### config.mk
export PLATFORM = asap7
export DESIGN_NAME = key_debounce_multi_flat
export DESIGN_NICKNAME = d
export VERILOG_FILES = /design/src/rtl/key_debounce_multi_if.sv /design/src/rtl/key_debounce_multi.sv /design/src/flat_wrapper.sv
export SDC_FILE = /design/constraint.sdc
export NUM_CORES = 1
export LEC_CHECK = 0
export BUFFER_PORTS_ARGS = -buffer_cell BUFx2_ASAP7_75t_R
export CAP_MARGIN = 20
export CORE_ASPECT_RATIO = 0.8
export CORE_UTILIZATION = 45
export CORNER = BC
export DETAILED_ROUTE_END_ITERATION = 7
export MAX_ROUTING_LAYER = M5
export REMOVE_ABC_BUFFERS = 1
export SLEW_MARGIN = 15
export SYNTH_ARGS = -nofsm -noshare
export SYNTH_HDL_FRONTEND = slang
export SYNTH_SLANG_ARGS = --single-unit
### constraint.sdc
# times in ps, capacitances in fF
create_clock -name clk -period 420 [get_ports clk]
set_clock_uncertainty 15 [all_clocks]
set_input_delay 21 -clock clk [delete_from_list [all_inputs] [get_ports clk]]
set_output_delay 21 -clock clk [all_outputs]
set_load 0.5 [all_outputs]
### src/rtl/key_debounce_multi_if.sv
// Button bundle between raw key inputs and debounced event outputs.
// `release` and `repeat` are language keywords, so those outputs are named key_release / key_repeat.
interface key_debounce_multi_if #(
    parameter int N_CH = 4
);
    logic [N_CH-1:0] butt;
    logic [N_CH-1:0] level;
    logic [N_CH-1:0] press;
    logic [N_CH-1:0] key_release;
    logic [N_CH-1:0] long_press;
    logic [N_CH-1:0] key_repeat;
    logic            any_press;

    modport master (
        output butt,
        input  level, press, key_release, long_press, key_repeat, any_press
    );

    modport slave (
        input  butt,
        output level, press, key_release, long_press, key_repeat, any_press
    );
endinterface

### src/rtl/key_debounce_multi.sv
// Multi-channel key debouncer with press/release pulses, long-press detection and auto-repeat.
// Each channel: 2-flop synchroniser, debounce counter, and an IDLE/HOLD/REPEAT hold FSM.
module key_debounce_multi #(
    parameter int N_CH          = 4,
    parameter int CNT_W         = 20,
    parameter int DB_CYCLES     = 100000,
    parameter int LONG_CYCLES   = 1000000,
    parameter int REPEAT_CYCLES = 200000,
    parameter int ACTIVE_HIGH   = 1
) (
    input  logic                 clk,
    input  logic                 rst_n,
    key_debounce_multi_if.slave  bus
);
    localparam int HW = CNT_W + 4;
    localparam logic [CNT_W-1:0] DB_LAST   = CNT_W'(DB_CYCLES - 1);
    localparam logic [HW-1:0]    LONG_LAST = HW'(LONG_CYCLES - 1);
    localparam logic [HW-1:0]    REP_LAST  = HW'(REPEAT_CYCLES - 1);
    localparam bit               REP_EN    = (REPEAT_CYCLES != 0);
    // Raw value of a released button, loaded into the synchroniser on reset.
    localparam logic [N_CH-1:0]  RAW_IDLE  = (ACTIVE_HIGH != 0) ? '0 : '1;

    typedef enum logic [1:0] {IDLE, HOLD, RPT} state_t;

    logic [N_CH-1:0] sync1, sync2, s;
    logic [N_CH-1:0] level_r, press_r, rel_r, long_r, rpt_r;
    logic            any_r;
    logic [N_CH-1:0] level_nxt, press_nxt, rel_nxt, long_nxt, rpt_nxt;
    logic [CNT_W-1:0] db_cnt   [N_CH];
    logic [CNT_W-1:0] db_nxt   [N_CH];
    logic [HW-1:0]    hold_cnt [N_CH];
    logic [HW-1:0]    hold_nxt [N_CH];
    state_t           state     [N_CH];
    state_t           state_nxt [N_CH];

    assign s = (ACTIVE_HIGH != 0) ? sync2 : ~sync2;

    always_comb begin
        level_nxt = level_r;
        press_nxt = '0;
        rel_nxt   = '0;
        long_nxt  = '0;
        rpt_nxt   = '0;
        for (int i = 0; i < N_CH; i++) begin
            db_nxt[i]    = '0;
            hold_nxt[i]  = hold_cnt[i];
            state_nxt[i] = state[i];

            // A mismatch lasting DB_CYCLES consecutive cycles is accepted; any match restarts.
            if (s[i] != level_r[i]) begin
                if (db_cnt[i] == DB_LAST) begin
                    level_nxt[i] = ~level_r[i];
                    press_nxt[i] = ~level_r[i];
                    rel_nxt[i]   = level_r[i];
                end else begin
                    db_nxt[i] = db_cnt[i] + 1'b1;
                end
            end

            if (rel_nxt[i]) begin
                state_nxt[i] = IDLE;
                hold_nxt[i]  = '0;
            end else begin
                case (state[i])
                    IDLE: begin
                        hold_nxt[i] = '0;
                        if (press_nxt[i]) state_nxt[i] = HOLD;
                    end
                    HOLD: begin
                        if (hold_cnt[i] == LONG_LAST) begin
                            long_nxt[i]  = 1'b1;
                            hold_nxt[i]  = '0;
                            state_nxt[i] = RPT;
                        end else begin
                            hold_nxt[i] = hold_cnt[i] + 1'b1;
                        end
                    end
                    RPT: begin
                        if (REP_EN) begin
                            if (hold_cnt[i] == REP_LAST) begin
                                rpt_nxt[i]  = 1'b1;
                                hold_nxt[i] = '0;
                            end else begin
                                hold_nxt[i] = hold_cnt[i] + 1'b1;
                            end
                        end
                    end
                    default: begin
                        state_nxt[i] = IDLE;
                        hold_nxt[i]  = '0;
                    end
                endcase
            end
        end
    end

    always_ff @(posedge clk) begin
        if (!rst_n) begin
            sync1   <= RAW_IDLE;
            sync2   <= RAW_IDLE;
            level_r <= '0;
            press_r <= '0;
            rel_r   <= '0;
            long_r  <= '0;
            rpt_r   <= '0;
            any_r   <= 1'b0;
            for (int i = 0; i < N_CH; i++) begin
                db_cnt[i]   <= '0;
                hold_cnt[i] <= '0;
                state[i]    <= IDLE;
            end
        end else begin
            sync1   <= bus.butt;
            sync2   <= sync1;
            level_r <= level_nxt;
            press_r <= press_nxt;
            rel_r   <= rel_nxt;
            long_r  <= long_nxt;
            rpt_r   <= rpt_nxt;
            any_r   <= |press_r;
            for (int i = 0; i < N_CH; i++) begin
                db_cnt[i]   <= db_nxt[i];
                hold_cnt[i] <= hold_nxt[i];
                state[i]    <= state_nxt[i];
            end
        end
    end

    assign bus.level       = level_r;
    assign bus.press       = press_r;
    assign bus.key_release = rel_r;
    assign bus.long_press  = long_r;
    assign bus.key_repeat  = rpt_r;
    assign bus.any_press   = any_r;
endmodule

### src/flat_wrapper.sv
// flat-port wrapper written by rule: the top's interface ports become plain ports
module key_debounce_multi_flat 
#(
    parameter int N_CH          = 4,
    parameter int CNT_W         = 20,
    parameter int DB_CYCLES     = 100000,
    parameter int LONG_CYCLES   = 1000000,
    parameter int REPEAT_CYCLES = 200000,
    parameter int ACTIVE_HIGH   = 1
)
  (clk, rst_n, bus_butt, bus_level, bus_press, bus_key_release, bus_long_press, bus_key_repeat, bus_any_press);
  key_debounce_multi_if #(.N_CH(N_CH)) bus_i ();
  input  logic clk;
  input  logic rst_n;
  input wire logic [$bits(bus_i.butt)-1:0] bus_butt;
  output wire logic [$bits(bus_i.level)-1:0] bus_level;
  output wire logic [$bits(bus_i.press)-1:0] bus_press;
  output wire logic [$bits(bus_i.key_release)-1:0] bus_key_release;
  output wire logic [$bits(bus_i.long_press)-1:0] bus_long_press;
  output wire logic [$bits(bus_i.key_repeat)-1:0] bus_key_repeat;
  output wire logic [$bits(bus_i.any_press)-1:0] bus_any_press;
  assign bus_i.butt = bus_butt;
  assign bus_level = bus_i.level;
  assign bus_press = bus_i.press;
  assign bus_key_release = bus_i.key_release;
  assign bus_long_press = bus_i.long_press;
  assign bus_key_repeat = bus_i.key_repeat;
  assign bus_any_press = bus_i.any_press;
  key_debounce_multi #(.N_CH(N_CH), .CNT_W(CNT_W), .DB_CYCLES(DB_CYCLES), .LONG_CYCLES(LONG_CYCLES), .REPEAT_CYCLES(REPEAT_CYCLES), .ACTIVE_HIGH(ACTIVE_HIGH)) u_core (.clk(clk), .rst_n(rst_n), .bus(bus_i));
endmodule
==> results.json, run 1 <==
{
  "dpl.hpwl_um": 1319,
  "vias_per_cell": 7.076,
  "worstSetupStartpointType": "register",
  "avgSynthCellArea_um2": 0.1362,
  "use_m4_pct": 1.478,
  "max_slew_margin_pct": 69.75,
  "synth_comb_area_leader": "simple AND/OR/NAND/NOR gates",
  "cts_buffers": 24,
  "synth_flop_cell": "DFFHQNx1",
  "fin_tns_setup_ps": 0,
  "cp-end-kind": "register",
  "synth_top_cell_by_area": "DFFHQNx1",
  "placementRows": 56,
  "initial_core_util_pct": 45.84,
  "critPathMaxStageDelay_ps": 53,
  "fin_nets": 1027,
  "maxCapViolations": 0,
  "num_vias": 8102,
  "worstPathArrival_ps": 358,
  "use_m2_pct": 17.55,
  "grt_overflow": 0,
  "yosysSeqAreaShare_pct": 46.88,
  "r2r-start": "u_core.hold_cnt[3][0]",
  "drive_gt1_share_pct": 24.88,
  "die_x_um": 21.18,
  "synth-simple-area-share_pct": 38.00,
  "rsz0062_at_grt": "false",
  "root_buffer": "BUFx4",
  "ys_async_sr_fraction_pct": 0,
  "routed_wl_um": 1959,
  "grt_max_degree": 27,
  "min_path_cells": 7,
  "tightest_slew_ps": 96.82,
  "power_leakage_nw": 87.61,
  "syn_inst": 973,
  "hold_violations": 0,
  "clkSlewWorstSetupHoldPaths_ps": 12,
  "grtUsageTotal_pct": 8.373,
  "core-area_um2": 289.0,
  "ff2ff_path_depth": 6,
  "area_delta_synth_final_pct": 7.583,
  "port_buffers": 26,
  "layout_min_cycle_time_ps": 310.2,
  "ys_warn_count": 1,
  "die_area_um2": 367.4,
  "crit_path_frequent_cell": "OR5x1",
  "synth_cell_types": 26,
  "crit_path_max_fanout": 10,
  "vdd_ir_drop_max_v": 0.002149,
  "fmax_mhz": 3224,
  "synth_top_area_share_pct": 46.88,
  "dr.first_iter.drc_count": 249,
  "min_to": "u_core.sync1[0]",
  "clock_latency_ps": 71,
  "path_class": "reg2reg",
  "routedWlPerCell_um": 1.711,
  "clk_path_buf_depth": 3,
  "routabilityCongestion": 0.5758,
  "clock_sinks": 213,
  "cts_tree": "built",
  "synth_commonest_cells": "DFFHQNx1 (213), AND3x1 (158), NAND2x1 (103)",
  "cpMaxStageDelayCell": "OR5x1",
  "cp_top_family": "simple AND/OR/NAND/NOR gates",
  "io-pin-count": 27,
  "synth_adder_area_share_pct": 0,
  "use_m3_pct": 11.09,
  "n_antenna_cell": 0,
  "firstDrtPassIters": 4,
  "crit_buf_inv": 0,
  "synth_compound_area_share_pct": 6.284,
  "power_density_nw_per_um2": 9470,
  "path_cells": "OR5x1 -> OR5x1 -> OR4x1 -> OR5x1 -> XOR2x2 -> AND2x4",
  "setup_violations": 0,
  "fin_total_pwr_w": 0.001350,
  "fin_crit_sh_pct": 73.85,
  "crit_required_ps": 467,
  "grt_pass1_wl_um": 3300,
  "drv_slew": 0,
  "hold_class": "in2reg",
  "r2r_setup_slack_ps": 110,
  "drc": 0,
  "grt_pass1_vias": 7364,
  "r2r-end": "u_core.hold_cnt[3][23]",
  "die_h_um": 17.35,
  "worstHoldStart": "bus_butt[0]",
  "busiest_layer": "M2",
  "ctsResizeCount": 0,
  "yosysMostFrequentCell": "DFFHQNx1",
  "synthTopCellsByArea": "DFFHQNx1 (47%), AND3x1 (10%), NAND2x1 (6.8%)",
  "status": "finished, final reports clean",
  "h-tree-depth": 1,
  "syn_area_um2": 132.5,
  "synth_xor_area_share_pct": 4.963,
  "ant_nets": 0,
  "synth-seq-cells": 213
}
## cells in the final DEF (no fill, tap or decap), drive strengths merged, types with 4 or more instances in the layout
cell | synthesis | routed
AND2 | 59 | 59
NAND2 | 103 | 103
OA211 | 12 | 12
OR5 | 20 | 20
NOR2 | 21 | 21
AOI21 | 4 | 4
INV | 67 | 67
AND5 | 10 | 10
XNOR2 | 7 | 7
OR4 | 41 | 41
BUF | 28 | 88
AND3 | 158 | 158
OR2 | 44 | 44
OR3 | 64 | 64
XOR2 | 34 | 34
AND4 | 31 | 31
OA21 | 13 | 13
DFFHQN | 213 | 213
OAI21 | 37 | 37
## kinds of logic after synthesis
family | Yosys count
AO/OA/AOI/OAI | 72
XOR/XNOR | 41
buffers and inverters | 95
flip-flops | 213
AND/OR/NAND/NOR | 552
## metal layers
layer  part of all wire, %  wire length, um  up-vias
M3                      42              821      214
M7                       0                0        -
M1                       -                -     3475
M2                      50              977     4356
M5                     3.0               59        0
M6                       0                0        0
M4                     5.2              101       57
## flip-flops by register name, indices dropped and copies added (netlist names)
register,cells
u_core.sync1,4
u_core.state,8
u_core.bus.key_release,4
u_core.bus.key_repeat,4
u_core.hold_cnt,96
u_core.bus.level,4
u_core.s,4
u_core.db_cnt,80
u_core.bus.long_press,4
u_core.bus.press,4
u_core.bus.any_press,1
## report_power, final
group / switching (W) / internal (W) / total, W
logic: 0.00000893 / 0.00000791 / 0.0000169
registers: 0.00000186 / 0.000767 / 0.000769
clock network: 0.000258 / 0.000306 / 0.000564
total: 0.000269 / 0.00108 / 0.00135
## through the flow
step / setup slack [ps] / hold WS [ps] / std cells / cell area, um2 / utilization [%]
2_1_floorplan: 118.9 / 5.462 / 945 / 130.3 / -
3_3_place_gp: 109.5 / 18.04 / 1084 / 135.5 / 46.89
3_5_place_dp: 106.8 / 18.28 / 1084 / 135.5 / 46.89
4_1_cts: 109.7 / 0.1030 / 1144 / 142.5 / 49.29
5_1_grt: 102.3 / 1.321 / 1145 / 142.5 / 49.31
6_report: 109.8 / 5.495 / 1145 / 142.5 / 49.31
## timing repair
action	in CTS	in global routing
hold buffers	22	1
setup buffers	0	0
hold endpoints to repair	35	1
## tightest hold or removal path: stages
cell	delay (ps)
BUFx2	10
BUFx2	12
BUFx2	12
BUFx2	12
BUFx2	12
AND2x2	12
BUFx2	12
## worst max path at each step
| stage | depth (start not counted) | end | slack, ps | startpoint |
|---|---|---|---|---|
| after floorplan | 6 | u_core.hold_cnt[3][23] | 119 | u_core.hold_cnt[3][0] |
| after global placement | 6 | u_core.hold_cnt[3][23] | 109 | u_core.hold_cnt[3][0] |
| after detailed placement | 6 | u_core.hold_cnt[3][23] | 107 | u_core.hold_cnt[3][0] |
| after CTS | 6 | u_core.hold_cnt[3][23] | 110 | u_core.hold_cnt[3][0] |
| after global routing | 6 | u_core.hold_cnt[3][23] | 102 | u_core.hold_cnt[3][0] |
| final | 6 | u_core.hold_cnt[3][23] | 110 | u_core.hold_cnt[3][0] |
## cell type report
type / instances / area, um2
Fill cell: 1401 / 146.5
Multi-Input combinational cell: 665 / 65.25
Sequential cell: 213 / 62.11
Clock buffer: 38 / 5.322
Timing Repair Buffer: 50 / 3.660
Tap cell: 112 / 3.266
Inverter: 67 / 2.931
No activity file was read; power rests on OpenSTA's default activity.
==> run 2: changes to the inputs <==
- clock period: 420 -> 320 ps (I/O delays scaled with it)
==> run 2 against run 1 <==
Against the previous run: core utilization grew 0.68 points; non-clock buffer count grew 13; flip-flop and latch count is the same; sequential power grew 31%; routed wire length grew 2.0%.
==> results.json, run 2 (same netlist as run 1, synthesis figures left out) <==
{
  "maxCapViolations": 0,
  "worstSetupStartpointType": "register",
  "tightest_slew_ps": 99.57,
  "power_density_nw_per_um2": 12800,
  "crit_buf_inv": 1,
  "mostFrequentLayoutCells": "DFFHQNx1 (213), AND3x1 (158), NAND2x1 (103), INVx1 (67), BUFx2 (66)",
  "ant_nets": 0,
  "num_vias": 8189,
  "power.share.switching_pct": 19.76,
  "routedWlPerCell_um": 1.715,
  "min_path_cells": 7,
  "p_switching_w": 0.0003655,
  "cp_top_family": "simple AND/OR/NAND/NOR gates",
  "die_x_um": 21.18,
  "dp.cells": 1094,
  "power_frac_comb_pct": 1.2,
  "regMostFlops": "u_core.hold_cnt",
  "area_delta_synth_final_pct": 9.068,
  "ctsResizeCount": 0,
  "cts_setup_buffers": 0,
  "grtUsageTotal_pct": 8.488,
  "root_buffer": "BUFx4",
  "drv_slew": 0,
  "io-pin-count": 27,
  "grt_max_degree": 25,
  "cpMaxStageDelayCell": "DFFHQNx1",
  "grt_pass1_wl_um": 3367,
  "hold_violations": 0,
  "fin_nets": 1041,
  "fmax_mhz": 3597,
  "multiInputGateArea_um2": 65.25,
  "h-tree-depth": 1,
  "clkSlewWorstSetupHoldPaths_ps": 12,
  "hold_class": "in2reg",
  "core-area_um2": 289.0,
  "ff2ff_path_depth": 7,
  "routed_wl_um": 1998,
  "power_frac_clock_pct": 44.2,
  "cts_buffers": 25,
  "path_cells": "OR5x1 -> OR5x1 -> OR4x1 -> BUFx3 -> OR4x1 -> NAND2x1 -> AND3x1",
  "design_area_um2": 144.5,
  "firstDrtPassIters": 3,
  "die_area_um2": 367.4,
  "final_common_cell": "DFFHQNx1",
  "layout_min_cycle_time_ps": 278.0,
  "fin_tns_setup_ps": 0,
  "rsz0062_at_grt": "false",
  "port_buffers": 26,
  "max_slew_margin_pct": 68.88,
  "drive_gt1_share_pct": 26.31,
  "routabilityCongestion": 0.5876,
  "clock_sinks": 213,
  "grt_pass1_vias": 7556,
  "setup_violations": 0,
  "worstPathArrival_ps": 324,
  "share_seq_of_total_power_pct": 54.6,
  "dr.first_iter.drc_count": 178,
  "top_regs": "u_core.hold_cnt x96, u_core.db_cnt x80, u_core.state x8",
  "drc": 0,
  "layoutNonFillerInstCount": 1165,
  "initial_core_util_pct": 45.84,
  "n_antenna_cell": 0,
  "dpl_cell_area_um2": 136.4,
  "grt_overflow": 0,
  "vias_per_cell": 7.029,
  "dpl.hpwl_um": 1378,
  "fillCellCount": 1478,
  "path_class": "reg2reg",
  "crit_path_max_fanout": 9,
  "postCtsHoldBufs": 26,
  "cp-end-kind": "register",
  "largest_reg_flops": 96,
  "die_h_um": 17.35,
  "p_int_w": 0.001484,
  "clock_latency_ps": 70,
  "placementRows": 56,
  "worstSetupPathDepth": 7,
  "cts_tree": "built",
  "critPathMaxStageDelay_ps": 48,
  "fin_crit_sh_pct": 86.87,
  "crit_required_ps": 366,
  "vdd_ir_drop_max_v": 0.003150,
  "power_leakage_nw": 89.91,
  "r2r_setup_slack_ps": 42,
  "clk_path_buf_depth": 3,
  "status": "finished, final reports clean",
  "ff_latch_area_um2": 62.11
}
-- run 2: cell count changes in the layout (fill, tap and decap cells not counted), sizes merged --
cell and change:
BUF +20
-- run 2: final timing paths --
path / from / endpoint
setup / recovery: u_core.hold_cnt[3][0] / u_core.hold_cnt[3][22]
setup reg to reg: u_core.hold_cnt[3][0] / u_core.hold_cnt[3][22]
hold reg to reg: u_core.sync1[2] / u_core.s[2]
hold / removal: bus_butt[0] / u_core.sync1[0]
-- run 2: power by group through the flow --
| stage | Combinational (W) | Sequential [W] | Clock [W] |
|---|---|---|---|
| detailed placement | 0.0000168 | 0.00104 | 0 |
| floorplan | 0.0000107 | 0.00104 | 0 |
| global route | 0.0000246 | 0.00101 | 0.000865 |
| CTS | 0.0000234 | 0.00101 | 0.000832 |
| finish | 0.0000231 | 0.00101 | 0.000817 |
| global placement | 0.0000168 | 0.00104 | 0 |
-- run 2: through the flow --
stage	hold slack [ps]	util, %	setup WS (ps)	power, W
floorplan	0.4625	-	18.88	0.001051
global placement	14.91	47.20	41.39	0.001058
detailed placement	14.93	47.20	39.02	0.001058
CTS	0.3122	50.00	41.08	0.001864
global route	0.2200	50.00	33.37	0.001898
finish	3.686	50.00	42.02	0.001850
-- run 2: area by class of cell --
| cell class | count | share of cell area (%) |
|---|---|---|
| sequential | 213 | 42.98 |
| clock buffer | 45 | 4.288 |
| inverter | 67 | 2.028 |
| timing repair buffer | 63 | 3.289 |
| multi-input combinational | 665 | 45.15 |
| tap | 112 | 2.260 |
-- run 2: worst reg2reg max path, stage by stage (launching register included) --
cell	delay (ps)
DFFHQNx1	48
OR5x1	43
OR5x1	47
OR4x1	33
BUFx3	21
OR4x1	33
NAND2x1	10
AND3x1	18
-- run 2: metal layers --
layer,up-vias,global-route usage [%],routed length (um),share of wire [%]
M7,-,-,0,0
M6,0,-,0,0
M5,0,1.245,47,2.4
M4,48,1.394,93,4.7
M3,229,11.81,859,43
M2,4403,17.48,998,50
M1,3509,-,-,-
